===== src/rtl/fifo_bist_pkg.sv =====
// Shared types and helpers for the FIFO BIST sequencer: state encoding,
// default geometry and the walking-ones ring advance.
package fifo_bist_pkg;

  localparam int DEPTH_DEF = 10;
  localparam int WIDTH_DEF = 10;

  typedef logic [2:0] state_t;

  localparam state_t S_IDLE      = 3'd0;
  localparam state_t S_WRITE     = 3'd1;
  localparam state_t S_CHK_FULL  = 3'd2;
  localparam state_t S_READ      = 3'd3;
  localparam state_t S_DRAIN     = 3'd4;
  localparam state_t S_CHK_EMPTY = 3'd5;
  localparam state_t S_DONE      = 3'd6;

  // Rotate the low w bits of v left by one; upper bits are forced to zero.
  function automatic logic [31:0] rotl1(input logic [31:0] v, input int w);
    logic [31:0] mask;
    mask = (w >= 32) ? '1 : ((32'd1 << w) - 32'd1);
    return ((v << 1) | (v >> (w - 1))) & mask;
  endfunction

endpackage


===== src/rtl/fifo_bist_ctrl_if.sv =====
// Host + FIFO-side signal bundle of the BIST sequencer.
interface fifo_bist_ctrl_if #(
  parameter int WIDTH = 10,
  parameter int CW    = 4
);
  logic             START;
  logic             FULL;
  logic             EMPTY;
  logic [WIDTH-1:0] RDATA;
  logic             W_EN;
  logic             R_EN;
  logic             BUSY;
  logic             DONE;
  logic             PASS;
  logic [CW-1:0]    ERR_CNT;
  logic [CW-1:0]    FAIL_IDX;
  logic             FLAG_ERR;

  modport master (
    input  START, FULL, EMPTY, RDATA,
    output W_EN, R_EN, BUSY, DONE, PASS, ERR_CNT, FAIL_IDX, FLAG_ERR
  );

  modport slave (
    output START, FULL, EMPTY, RDATA,
    input  W_EN, R_EN, BUSY, DONE, PASS, ERR_CNT, FAIL_IDX, FLAG_ERR
  );
endinterface


===== src/rtl/bist_cmp_pipe.sv =====
// Read-latency valid/index pipe, walking-ones comparator and saturating
// mismatch counter with first-failure index capture.
module bist_cmp_pipe
  import fifo_bist_pkg::*;
#(
  parameter int WIDTH  = 10,
  parameter int CW     = 4,
  parameter int RD_LAT = 1
) (
  input  logic             clk,
  input  logic             rst_n,
  input  logic             clr,
  input  logic             issue,
  input  logic [CW-1:0]    issue_idx,
  input  logic [WIDTH-1:0] rdata,
  output logic [CW-1:0]    err_cnt,
  output logic [CW-1:0]    fail_idx
);

  logic [RD_LAT-1:0]         vld_pipe_q, vld_pipe_d;
  logic [RD_LAT-1:0][CW-1:0] tag_pipe_q, tag_pipe_d;
  logic [WIDTH-1:0]          exp_q, exp_d;
  logic [CW-1:0]             err_cnt_q, err_cnt_d;
  logic [CW-1:0]             fail_idx_q, fail_idx_d;
  logic                      cmp_vld;

  always_comb begin
    vld_pipe_d    = '0;
    tag_pipe_d    = '0;
    vld_pipe_d[0] = issue;
    tag_pipe_d[0] = issue_idx;
    for (int i = 1; i < RD_LAT; i++) begin
      vld_pipe_d[i] = vld_pipe_q[i-1];
      tag_pipe_d[i] = tag_pipe_q[i-1];
    end
    cmp_vld    = vld_pipe_q[RD_LAT-1];
    exp_d      = cmp_vld ? WIDTH'(rotl1(32'(exp_q), WIDTH)) : exp_q;
    err_cnt_d  = err_cnt_q;
    fail_idx_d = fail_idx_q;
    // A zero count means no mismatch yet this pass, so this one is the first.
    if (cmp_vld && (rdata != exp_q)) begin
      if (err_cnt_q == '0) fail_idx_d = tag_pipe_q[RD_LAT-1];
      if (err_cnt_q != '1) err_cnt_d = err_cnt_q + CW'(1);
    end
    if (clr) begin
      vld_pipe_d = '0;
      tag_pipe_d = '0;
      exp_d      = WIDTH'(1);
      err_cnt_d  = '0;
      fail_idx_d = '0;
    end
  end

  always_ff @(posedge clk or negedge rst_n) begin
    if (!rst_n) begin
      vld_pipe_q <= '0;
      tag_pipe_q <= '0;
      exp_q      <= WIDTH'(1);
      err_cnt_q  <= '0;
      fail_idx_q <= '0;
    end else begin
      vld_pipe_q <= vld_pipe_d;
      tag_pipe_q <= tag_pipe_d;
      exp_q      <= exp_d;
      err_cnt_q  <= err_cnt_d;
      fail_idx_q <= fail_idx_d;
    end
  end

  assign err_cnt  = err_cnt_q;
  assign fail_idx = fail_idx_q;

endmodule


===== src/rtl/fifo_bist_ctrl.sv =====
// BIST sequencer for a DEPTH x WIDTH FIFO: fill, full check, drain with
// data compare, empty check; results held in DONE until the next START.
module fifo_bist_ctrl
  import fifo_bist_pkg::*;
#(
  parameter int DEPTH  = DEPTH_DEF,
  parameter int WIDTH  = WIDTH_DEF,
  parameter int RD_LAT = 1,
  parameter int CW     = 4
) (
  input  logic             CLK,
  input  logic             RST,
  fifo_bist_ctrl_if.master bus
);

  localparam logic [CW-1:0] LAST    = CW'(DEPTH - 1);
  localparam logic [CW-1:0] DR_LAST = CW'(RD_LAT - 1);

  state_t        state_q, state_d;
  logic [CW-1:0] cnt_q, cnt_d;
  logic          flag_err_q, flag_err_d;
  logic          pass_q, pass_d;
  logic          w_en, r_en, clr;
  logic [CW-1:0] err_cnt, fail_idx;

  // One counter serves the write, read and drain phases; it is zeroed on
  // every phase change, so in READ it doubles as the read index tag.
  always_comb begin
    state_d    = state_q;
    cnt_d      = cnt_q;
    flag_err_d = flag_err_q;
    pass_d     = pass_q;
    w_en       = 1'b0;
    r_en       = 1'b0;
    clr        = 1'b0;
    case (state_q)
      S_IDLE, S_DONE: begin
        if (bus.START) begin
          clr        = 1'b1;
          state_d    = S_WRITE;
          cnt_d      = '0;
          flag_err_d = 1'b0;
          pass_d     = 1'b0;
        end
      end
      S_WRITE: begin
        w_en = !bus.FULL;
        if (bus.FULL) begin
          flag_err_d = 1'b1;
          state_d    = S_CHK_FULL;
          cnt_d      = '0;
        end else if (cnt_q == LAST) begin
          state_d = S_CHK_FULL;
          cnt_d   = '0;
        end else begin
          cnt_d = cnt_q + CW'(1);
        end
      end
      S_CHK_FULL: begin
        if (!bus.FULL) flag_err_d = 1'b1;
        state_d = S_READ;
      end
      S_READ: begin
        r_en = !bus.EMPTY;
        if (bus.EMPTY) begin
          flag_err_d = 1'b1;
          state_d    = S_DRAIN;
          cnt_d      = '0;
        end else if (cnt_q == LAST) begin
          state_d = S_DRAIN;
          cnt_d   = '0;
        end else begin
          cnt_d = cnt_q + CW'(1);
        end
      end
      S_DRAIN: begin
        if (cnt_q == DR_LAST) begin
          state_d = S_CHK_EMPTY;
          cnt_d   = '0;
        end else begin
          cnt_d = cnt_q + CW'(1);
        end
      end
      S_CHK_EMPTY: begin
        if (!bus.EMPTY) flag_err_d = 1'b1;
        state_d = S_DONE;
        pass_d  = (err_cnt == '0) && !flag_err_d;
      end
      default: state_d = S_IDLE;
    endcase
  end

  always_ff @(posedge CLK or negedge RST) begin
    if (!RST) begin
      state_q    <= S_IDLE;
      cnt_q      <= '0;
      flag_err_q <= 1'b0;
      pass_q     <= 1'b0;
    end else begin
      state_q    <= state_d;
      cnt_q      <= cnt_d;
      flag_err_q <= flag_err_d;
      pass_q     <= pass_d;
    end
  end

  bist_cmp_pipe #(
    .WIDTH  (WIDTH),
    .CW     (CW),
    .RD_LAT (RD_LAT)
  ) u_cmp (
    .clk       (CLK),
    .rst_n     (RST),
    .clr       (clr),
    .issue     (r_en),
    .issue_idx (cnt_q),
    .rdata     (bus.RDATA),
    .err_cnt   (err_cnt),
    .fail_idx  (fail_idx)
  );

  assign bus.W_EN     = w_en;
  assign bus.R_EN     = r_en;
  assign bus.BUSY     = (state_q != S_IDLE) && (state_q != S_DONE);
  assign bus.DONE     = (state_q == S_DONE);
  assign bus.PASS     = pass_q;
  assign bus.ERR_CNT  = err_cnt;
  assign bus.FAIL_IDX = fail_idx;
  assign bus.FLAG_ERR = flag_err_q;

endmodule


===== src/flat_wrapper.sv =====
// flat-port wrapper written by rule: the top's interface ports become plain ports
module fifo_bist_ctrl_flat import fifo_bist_pkg::*;
#(
  parameter int DEPTH  = DEPTH_DEF,
  parameter int WIDTH  = WIDTH_DEF,
  parameter int RD_LAT = 1,
  parameter int CW     = 4
)
  (CLK, RST, bus_START, bus_FULL, bus_EMPTY, bus_RDATA, bus_W_EN, bus_R_EN, bus_BUSY, bus_DONE, bus_PASS, bus_ERR_CNT, bus_FAIL_IDX, bus_FLAG_ERR);
  fifo_bist_ctrl_if #(.WIDTH(WIDTH), .CW(CW)) bus_i ();
  input  logic CLK;
  input  logic RST;
  input wire logic [$bits(bus_i.START)-1:0] bus_START;
  input wire logic [$bits(bus_i.FULL)-1:0] bus_FULL;
  input wire logic [$bits(bus_i.EMPTY)-1:0] bus_EMPTY;
  input wire logic [$bits(bus_i.RDATA)-1:0] bus_RDATA;
  output wire logic [$bits(bus_i.W_EN)-1:0] bus_W_EN;
  output wire logic [$bits(bus_i.R_EN)-1:0] bus_R_EN;
  output wire logic [$bits(bus_i.BUSY)-1:0] bus_BUSY;
  output wire logic [$bits(bus_i.DONE)-1:0] bus_DONE;
  output wire logic [$bits(bus_i.PASS)-1:0] bus_PASS;
  output wire logic [$bits(bus_i.ERR_CNT)-1:0] bus_ERR_CNT;
  output wire logic [$bits(bus_i.FAIL_IDX)-1:0] bus_FAIL_IDX;
  output wire logic [$bits(bus_i.FLAG_ERR)-1:0] bus_FLAG_ERR;
  assign bus_i.START = bus_START;
  assign bus_i.FULL = bus_FULL;
  assign bus_i.EMPTY = bus_EMPTY;
  assign bus_i.RDATA = bus_RDATA;
  assign bus_W_EN = bus_i.W_EN;
  assign bus_R_EN = bus_i.R_EN;
  assign bus_BUSY = bus_i.BUSY;
  assign bus_DONE = bus_i.DONE;
  assign bus_PASS = bus_i.PASS;
  assign bus_ERR_CNT = bus_i.ERR_CNT;
  assign bus_FAIL_IDX = bus_i.FAIL_IDX;
  assign bus_FLAG_ERR = bus_i.FLAG_ERR;
  fifo_bist_ctrl #(.DEPTH(DEPTH), .WIDTH(WIDTH), .RD_LAT(RD_LAT), .CW(CW)) u_core (.CLK(CLK), .RST(RST), .bus(bus_i));
endmodule

===== config.mk =====
export PLATFORM = asap7
export DESIGN_NAME = fifo_bist_ctrl_flat
export DESIGN_NICKNAME = d
export VERILOG_FILES = /design/src/rtl/fifo_bist_pkg.sv /design/src/rtl/fifo_bist_ctrl_if.sv /design/src/rtl/bist_cmp_pipe.sv /design/src/rtl/fifo_bist_ctrl.sv /design/src/flat_wrapper.sv
export SDC_FILE = /design/constraint.sdc
export NUM_CORES = 1
export LEC_CHECK = 0
export CAP_MARGIN = 20
export CORE_MARGIN = 1
export CORE_UTILIZATION = 60
export CORNER = BC
export DETAILED_ROUTE_END_ITERATION = 10
export DONT_BUFFER_PORTS = 1
export HOLD_SLACK_MARGIN = 6.0
export PLACE_DENSITY = 0.76
export SETUP_SLACK_MARGIN = 2.0
export SYNTH_ARGS = -nofsm -noshare
export SYNTH_HDL_FRONTEND = slang
export SYNTH_SLANG_ARGS = --single-unit
export TNS_END_PERCENT = 1

===== constraint.sdc =====
# times in ps, capacitances in fF
create_clock -name CLK -period 320 [get_ports CLK]
set_input_delay 0 -clock CLK [delete_from_list [all_inputs] [get_ports CLK]]
set_output_delay 0 -clock CLK [all_outputs]
set_load 0.5 [all_outputs]

## After elaboration in Yosys (flattened, before gate mapping)

Index checks and enable logic that the tools add are counted.

| storage, ports and cells | value |
|---|---|
| flip-flop bits (word level) | 32 |
| bits in latches | 0 |
| memory bits (writable) | 0 |
| ROM bits | 0 |
| bits of input ports | 15 |
| output and inout bits | 14 |
| logic and storage cells | 88 |
| memories kept | 0 |

| cells by class | value |
|---|---|
| $add $sub $neg | 2 |
| multiply operators | 0 |
| div/mod/pow operators | 0 |
| $lt $le $gt $ge | 0 |
| equal/unequal tests | 17 |
| shift operators | 0 |
| multiplexer cells | 35 |
| bitwise gates (word level) | 1 |
| reduce and logical (&&, ||, !) cells | 24 |

Operators by type and width:

| kind | number |
|---|---|
| $mux W4 | 12 |
| $mux W10 | 2 |
| $mux W3 | 6 |
| $pmux W3 S6 | 1 |
| $pmux W4 S4 | 1 |
| $mux W1 | 11 |
| $ne A10 B10 Y1 | 1 |
| $or A10 B1 Y10 | 1 |
| $reduce_bool A2 Y1 | 5 |
| $eq A3 B3 Y1 const B | 3 |
| $add A4 B1 Y4 const B | 2 |
| $logic_not A4 Y1 | 2 |
| $ne A2 B2 Y1 const B | 4 |
| $reduce_and A2 Y1 | 4 |
| $eq A3 B2 Y1 const B | 2 |
| $ne A3 B2 Y1 const B | 2 |
| $pmux W1 S5 | 1 |
| $reduce_and A5 Y1 | 1 |
| $reduce_bool A5 Y1 | 1 |
| $eq A4 B4 Y1 const B | 1 |
| $ne A4 B4 Y1 const B | 1 |
| $reduce_and A4 Y1 | 1 |
| $reduce_bool A4 Y1 | 1 |
| $eq A3 B1 Y1 const B | 1 |
| other kinds (8) | 12 |

## Logic depth before layout (Yosys ltp)

| logic depth | value |
|---|---|
| depth after elaboration | 5 |
| gate-level depth with buffers | 6 |
| gate-level depth less buffers | 5 |

## Cells and area by module

Synthesis repeated with hierarchy kept, for this count alone.

| second synthesis, totals | value |
|---|---|
| cells, all modules | 244 |
| area total of the unflattened synthesis | 33.928 um^2 |

Modules (own cells, without submodules):

| module | times used | cells an instance | area each (um^2) | seq. area each (um^2) |
|---|---|---|---|---|
| bist_cmp_pipe | 1 | 154 | 22.628 | 8.719 |
| fifo_bist_ctrl | 1 | 90 | 11.300 | 3.412 |

## Worst setup path before layout

No wires, ideal clock.

| path | value |
|---|---|
| path kind | register to register |
| start point | register u_core.state_q[1] |
| end point | register u_core.cnt_q[2] |
| library setup time | 15.4 ps |
| data arrival time | 172.1 ps |
| required time | 304.6 ps |
| path slack | 132.5 ps |
| cell stages (with the launch flop) | 6 |
| path buffers | 0 |
| period minus slack after synthesis | 187.5 ps |
| cell sequence | DFFASRHQNx1 > INVx1 > OR4x1 > OA211x2 > OR4x1 > OAI21x1 |

| on the way | value |
|---|---|
| cells in the longest elaborated chain, start to end | 4 |
| elaborated cells between the ends (all ways) | 10 |
| classes of those cells | 5 x eq/ne; 1 x mux; 4 x reduce/logical |

RTL lines:

| what | RTL line | source |
|---|---|---|
| from (decl) | fifo_bist_ctrl.sv:19 | `state_t state_q, state_d;` |
| from (signal assigned) | fifo_bist_ctrl.sv:100 | `state_q <= state_d;` |
| $eq A3 B3 Y1 or $logic_not A3 Y1 (tied branches) | fifo_bist_ctrl.sv:36 | `case (state_q)` |
| $reduce_or A2 Y1 | fifo_bist_ctrl.sv:36 |  |
| $reduce_bool A4 Y1 (no line) or $ne A2 B2 Y1 (tied branches) | - |  |
| $reduce_and A2 Y1 (no line) | - |  |
| to (signal assigned) | fifo_bist_ctrl.sv:101 | `cnt_q <= cnt_d;` |
| to (decl) | fifo_bist_ctrl.sv:20 | `logic [CW-1:0] cnt_q, cnt_d;` |

Parallel ways exist; a longest one is shown, timed or not.
A chain may end at the register's enable or synchronous reset.

## Worst setup path in the final report

| path | value |
|---|---|
| start point | register u_core.state_q[1] |
| end point | register u_core.u_cmp.fail_idx_q[0] (netlist: u_core.u_cmp.fail_idx[0]) |

| on the way | value |
|---|---|
| cells in the longest elaborated chain, start to end | 5 |
| elaborated cells between the ends (all ways) | 8 |
| classes of those cells | 1 x eq/ne; 2 x mux; 5 x reduce/logical |

RTL lines:

| what | RTL line | source |
|---|---|---|
| $eq A3 B3 Y1 or $logic_not A3 Y1 (tied branches) | fifo_bist_ctrl.sv:36 |  |
| $reduce_or A2 Y1 * | fifo_bist_ctrl.sv:36 |  |
| $mux W1 * | fifo_bist_ctrl.sv:36 |  |
| $reduce_bool A2 Y1 (no line) | - |  |
| $reduce_and A2 Y1 (no line) | - |  |
| to (signal assigned) | bist_cmp_pipe.sv:66 | `fail_idx_q <= fail_idx_d;` |
| to (decl) | bist_cmp_pipe.sv:24 | `logic [CW-1:0] fail_idx_q, fail_idx_d;` |

Every way passes the cells marked *; elsewhere a longest branch is shown, timed or not.

==> results.cfg <==
[drt]
wl_m4_um = 70
m2_length_um = 174
avgViaCountPerCell = 6.75
dr.pass1.iters = 3
drtIter0Drc = 16
ant_nets = 0
wirelength_um = 515
wl_m3_um = 256
drc = 0
vias = 1965
wl_per_cell_um = 1.77
top_layer_used = M5

[logic_synthesis]
syn_area_um2 = 28.0
yosysSeqAreaShare_pct = 43.4
synth_top_area_cell = DFFASRHQNx1
synth_top_area_share_pct = 43.4
synth_async_sr_flop_share_pct = 100
syn-instance-count = 194
synth_cell_types = 34
syn_avg_cell_area_um2 = 0.144
yosysWarnings = 1
ys_top_cells_by_area = DFFASRHQNx1 (43%), NAND2x1 (5.3%), XOR2x1 (5.0%)
synth-seq-cells = 32
synth_flop_cell = DFFASRHQNx1

[worst_setup_path]
startpoint = u_core.state_q[1]
r2r_slack_ps = 79
path_max_fanout = 18
cp_top_family = flip-flops
cp-endpoint = u_core.u_cmp.fail_idx[0]
crit_cells = 5
r2r_end = u_core.u_cmp.fail_idx[0]
ff2ff_path_depth = 5
cp_cell_sequence = XNOR2x1 -> NAND2x2 -> AND5x2 -> AOI21x1 -> OAI22x1
worst_path_largest_cell_delay_ps = 80
critPathSlowestCell = DFFASRHQNx1
start_kind = flop
arrival_ps = 265
crit_path_end_kind = flop
timing.setup.critical_path_class = reg2reg
path_buf_inv = 0
regToRegStartpoint = u_core.state_q[1]
worstPathRequired_ps = 343

[cts]
htree_levels = 2
cts.clk_slew.worst_paths_ps = 20
cts_resized = 0
cts_hold_buffers = 17
cts_setup_buffers = 0
clock_path_buffers = 2
cts_tree = done
cts_sinks = 32
numCtsBuffers = 5
clock_latency_ps = 37
cts_root_buf = BUFx2

[floorplanning]
start_util_pct = 63.9
core_um2 = 43.7
die_y_um = 8.83
die-area_um2 = 77.9
row_count = 24
die_w_um = 8.83
ios = 29

[sta]
fin_skew_ps = 3.40
rsz0062_at_grt = no
tns_ps = 0
fin_crit_sh_pct = 75.4
hold_viol = 0
relSlewSlack_pct = 69.0
fmax_mhz = 4140
tightest_slew_ps = 99.3
worst_slack_ps = 78.6
min_period_ps = 241
setup_viol = 0
fin_hold_ws_ps = 9.00
slew_viol_final = 0

[job]
drv_cap = 0

[final_layout]
n_antenna_cell = 0
fin_nets = 258
finalInstanceArea_um2 = 32.0
drive_above_1_share_pct = 27.2
fillers = 230
seq_area_um2 = 12.1
area_growth_pct = 14.7
multiInputGateArea_um2 = 13.8

[global_route]
grt_max_degree = 32
grt_usage_pct = 8.66
grt_pass1_wl_um = 848
grt_overflow = 0
grt_pass1_vias = 1835

[power_and_ir_drop]
powerDensity_nw_per_um2 = 23200
p_leak_nw = 15.3
ir_drop_mv = 4.30

[place]
pre_cts_ws_ps = 84.8
port_buffers = 0
hpwlAfterDp_um = 366
place_congestion = 0.520
dpl_cell_area_um2 = 30.1

[hold_path]
hp-class = in2reg

[outcome]
status = finished, final reports clean
## state kept, by name, summed over array words and instances, names as in the netlist
signal                   count
u_core.u_cmp.cmp_vld         1
u_core.bus.PASS              1
u_core.bus.FLAG_ERR          1
u_core.u_cmp.tag_pipe_q      4
u_core.cnt_q                 4
u_core.state_q               3
u_core.u_cmp.exp_q          10
u_core.u_cmp.err_cnt         4
u_core.u_cmp.fail_idx        4
## cell families after synthesis
logic type	share of synthesized area, %
AND/OR/NAND/NOR	23.3
AO/OA/AOI/OAI	19.3
buffers and inverters	7.04
flip-flops	43.4
XOR/XNOR	6.78
other	0.156
## cell type report
type / instances / area share, %
Clock buffer: 7 / 2.09
Inverter: 28 / 3.87
Multi-Input combinational cell: 125 / 43.1
Sequential cell: 32 / 37.9
Tap cell: 48 / 4.37
Tie cell: 32 / 4.37
Timing Repair Buffer: 19 / 4.37
## worst register-to-register path, delay by kind of cell, from the launching register on
| family | cells | stage delay (ps) |
|---|---|---|
| flops | 1 | 80 |
| simple gates | 2 | 76 |
| compound gates | 2 | 36 |
| xor+xnor | 1 | 36 |
## metal layers
metal  global-route usage, %  vias up
M6                         0        0
M3                      16.7      176
M5                      2.78        0
M7                         0        -
M4                      3.67       17
M2                      19.3     1054
M1                         -      718
## power breakdown
part	switching, W	internal (W)	total, W
clock network	0.0000484	0.0000460	0.0000944
registers	0.0000841	0.000190	0.000274
logic	0.000179	0.000196	0.000375
## placed cells by master, fill, tap and decap left out, drive strengths merged
cell	Yosys	final
AND2	12	12
AND3	6	6
AND4	6	6
AND5	3	3
AO21	9	9
AO22	1	1
AO221	1	1
AO32	2	2
AOI21	4	4
AOI22	2	2
BUF	8	26
DFFASRHQN	32	32
INV	28	28
NAND2	18	18
NAND3	1	1
NOR2	5	5
NOR3	1	1
OA21	8	8
OA211	11	11
OAI21	3	3
OAI22	6	6
OR2	2	2
OR3	7	7
OR4	6	6
TIEHI	1	32
XNOR2	1	1
XOR2	10	10
## Yosys cell counts, types with 2 or more instances
cell type / n
BUFx6f: 2
AND2x2: 12
OA211x2: 11
OR4x1: 6
OAI21x1: 3
OR2x2: 2
XOR2x1: 8
OR3x1: 6
XOR2x2: 2
AND4x1: 6
AO21x1: 8
AOI21x1: 4
AND5x1: 2
NAND2x1: 17
AO32x1: 2
AOI22x1: 2
BUFx2: 6
OAI22x1: 6
AND3x1: 6
NOR2x1: 5
INVx1: 27
DFFASRHQNx1: 32
OA21x2: 8
## worst min-delay path by stage
stage / startpoint / endpoint / slack [ps] / cells after the start
2_1_floorplan: RST / u_core.u_cmp.exp_q[0] / -26 / 0
3_3_place_gp: RST / u_core.u_cmp.err_cnt[1] / -16 / 0
3_5_place_dp: RST / u_core.u_cmp.err_cnt[1] / -16 / 0
4_1_cts: bus_RDATA[5] / u_core.u_cmp.err_cnt[1] / 7 / 4
5_1_grt: bus_START / u_core.state_q[0] / 8 / 4
6_report: bus_START / u_core.state_q[0] / 9 / 4
## through the flow
step | total power [W] | cells | utilization (%)
floorplan | 0.000611 | 225 | -
global placement | 0.000623 | 266 | 68.7
detailed placement | 0.000631 | 266 | 68.7
CTS | 0.000741 | 290 | 73.1
global route | 0.000770 | 291 | 73.3
finish | 0.000744 | 291 | 73.3
Power figures use the tool's default switching activity.
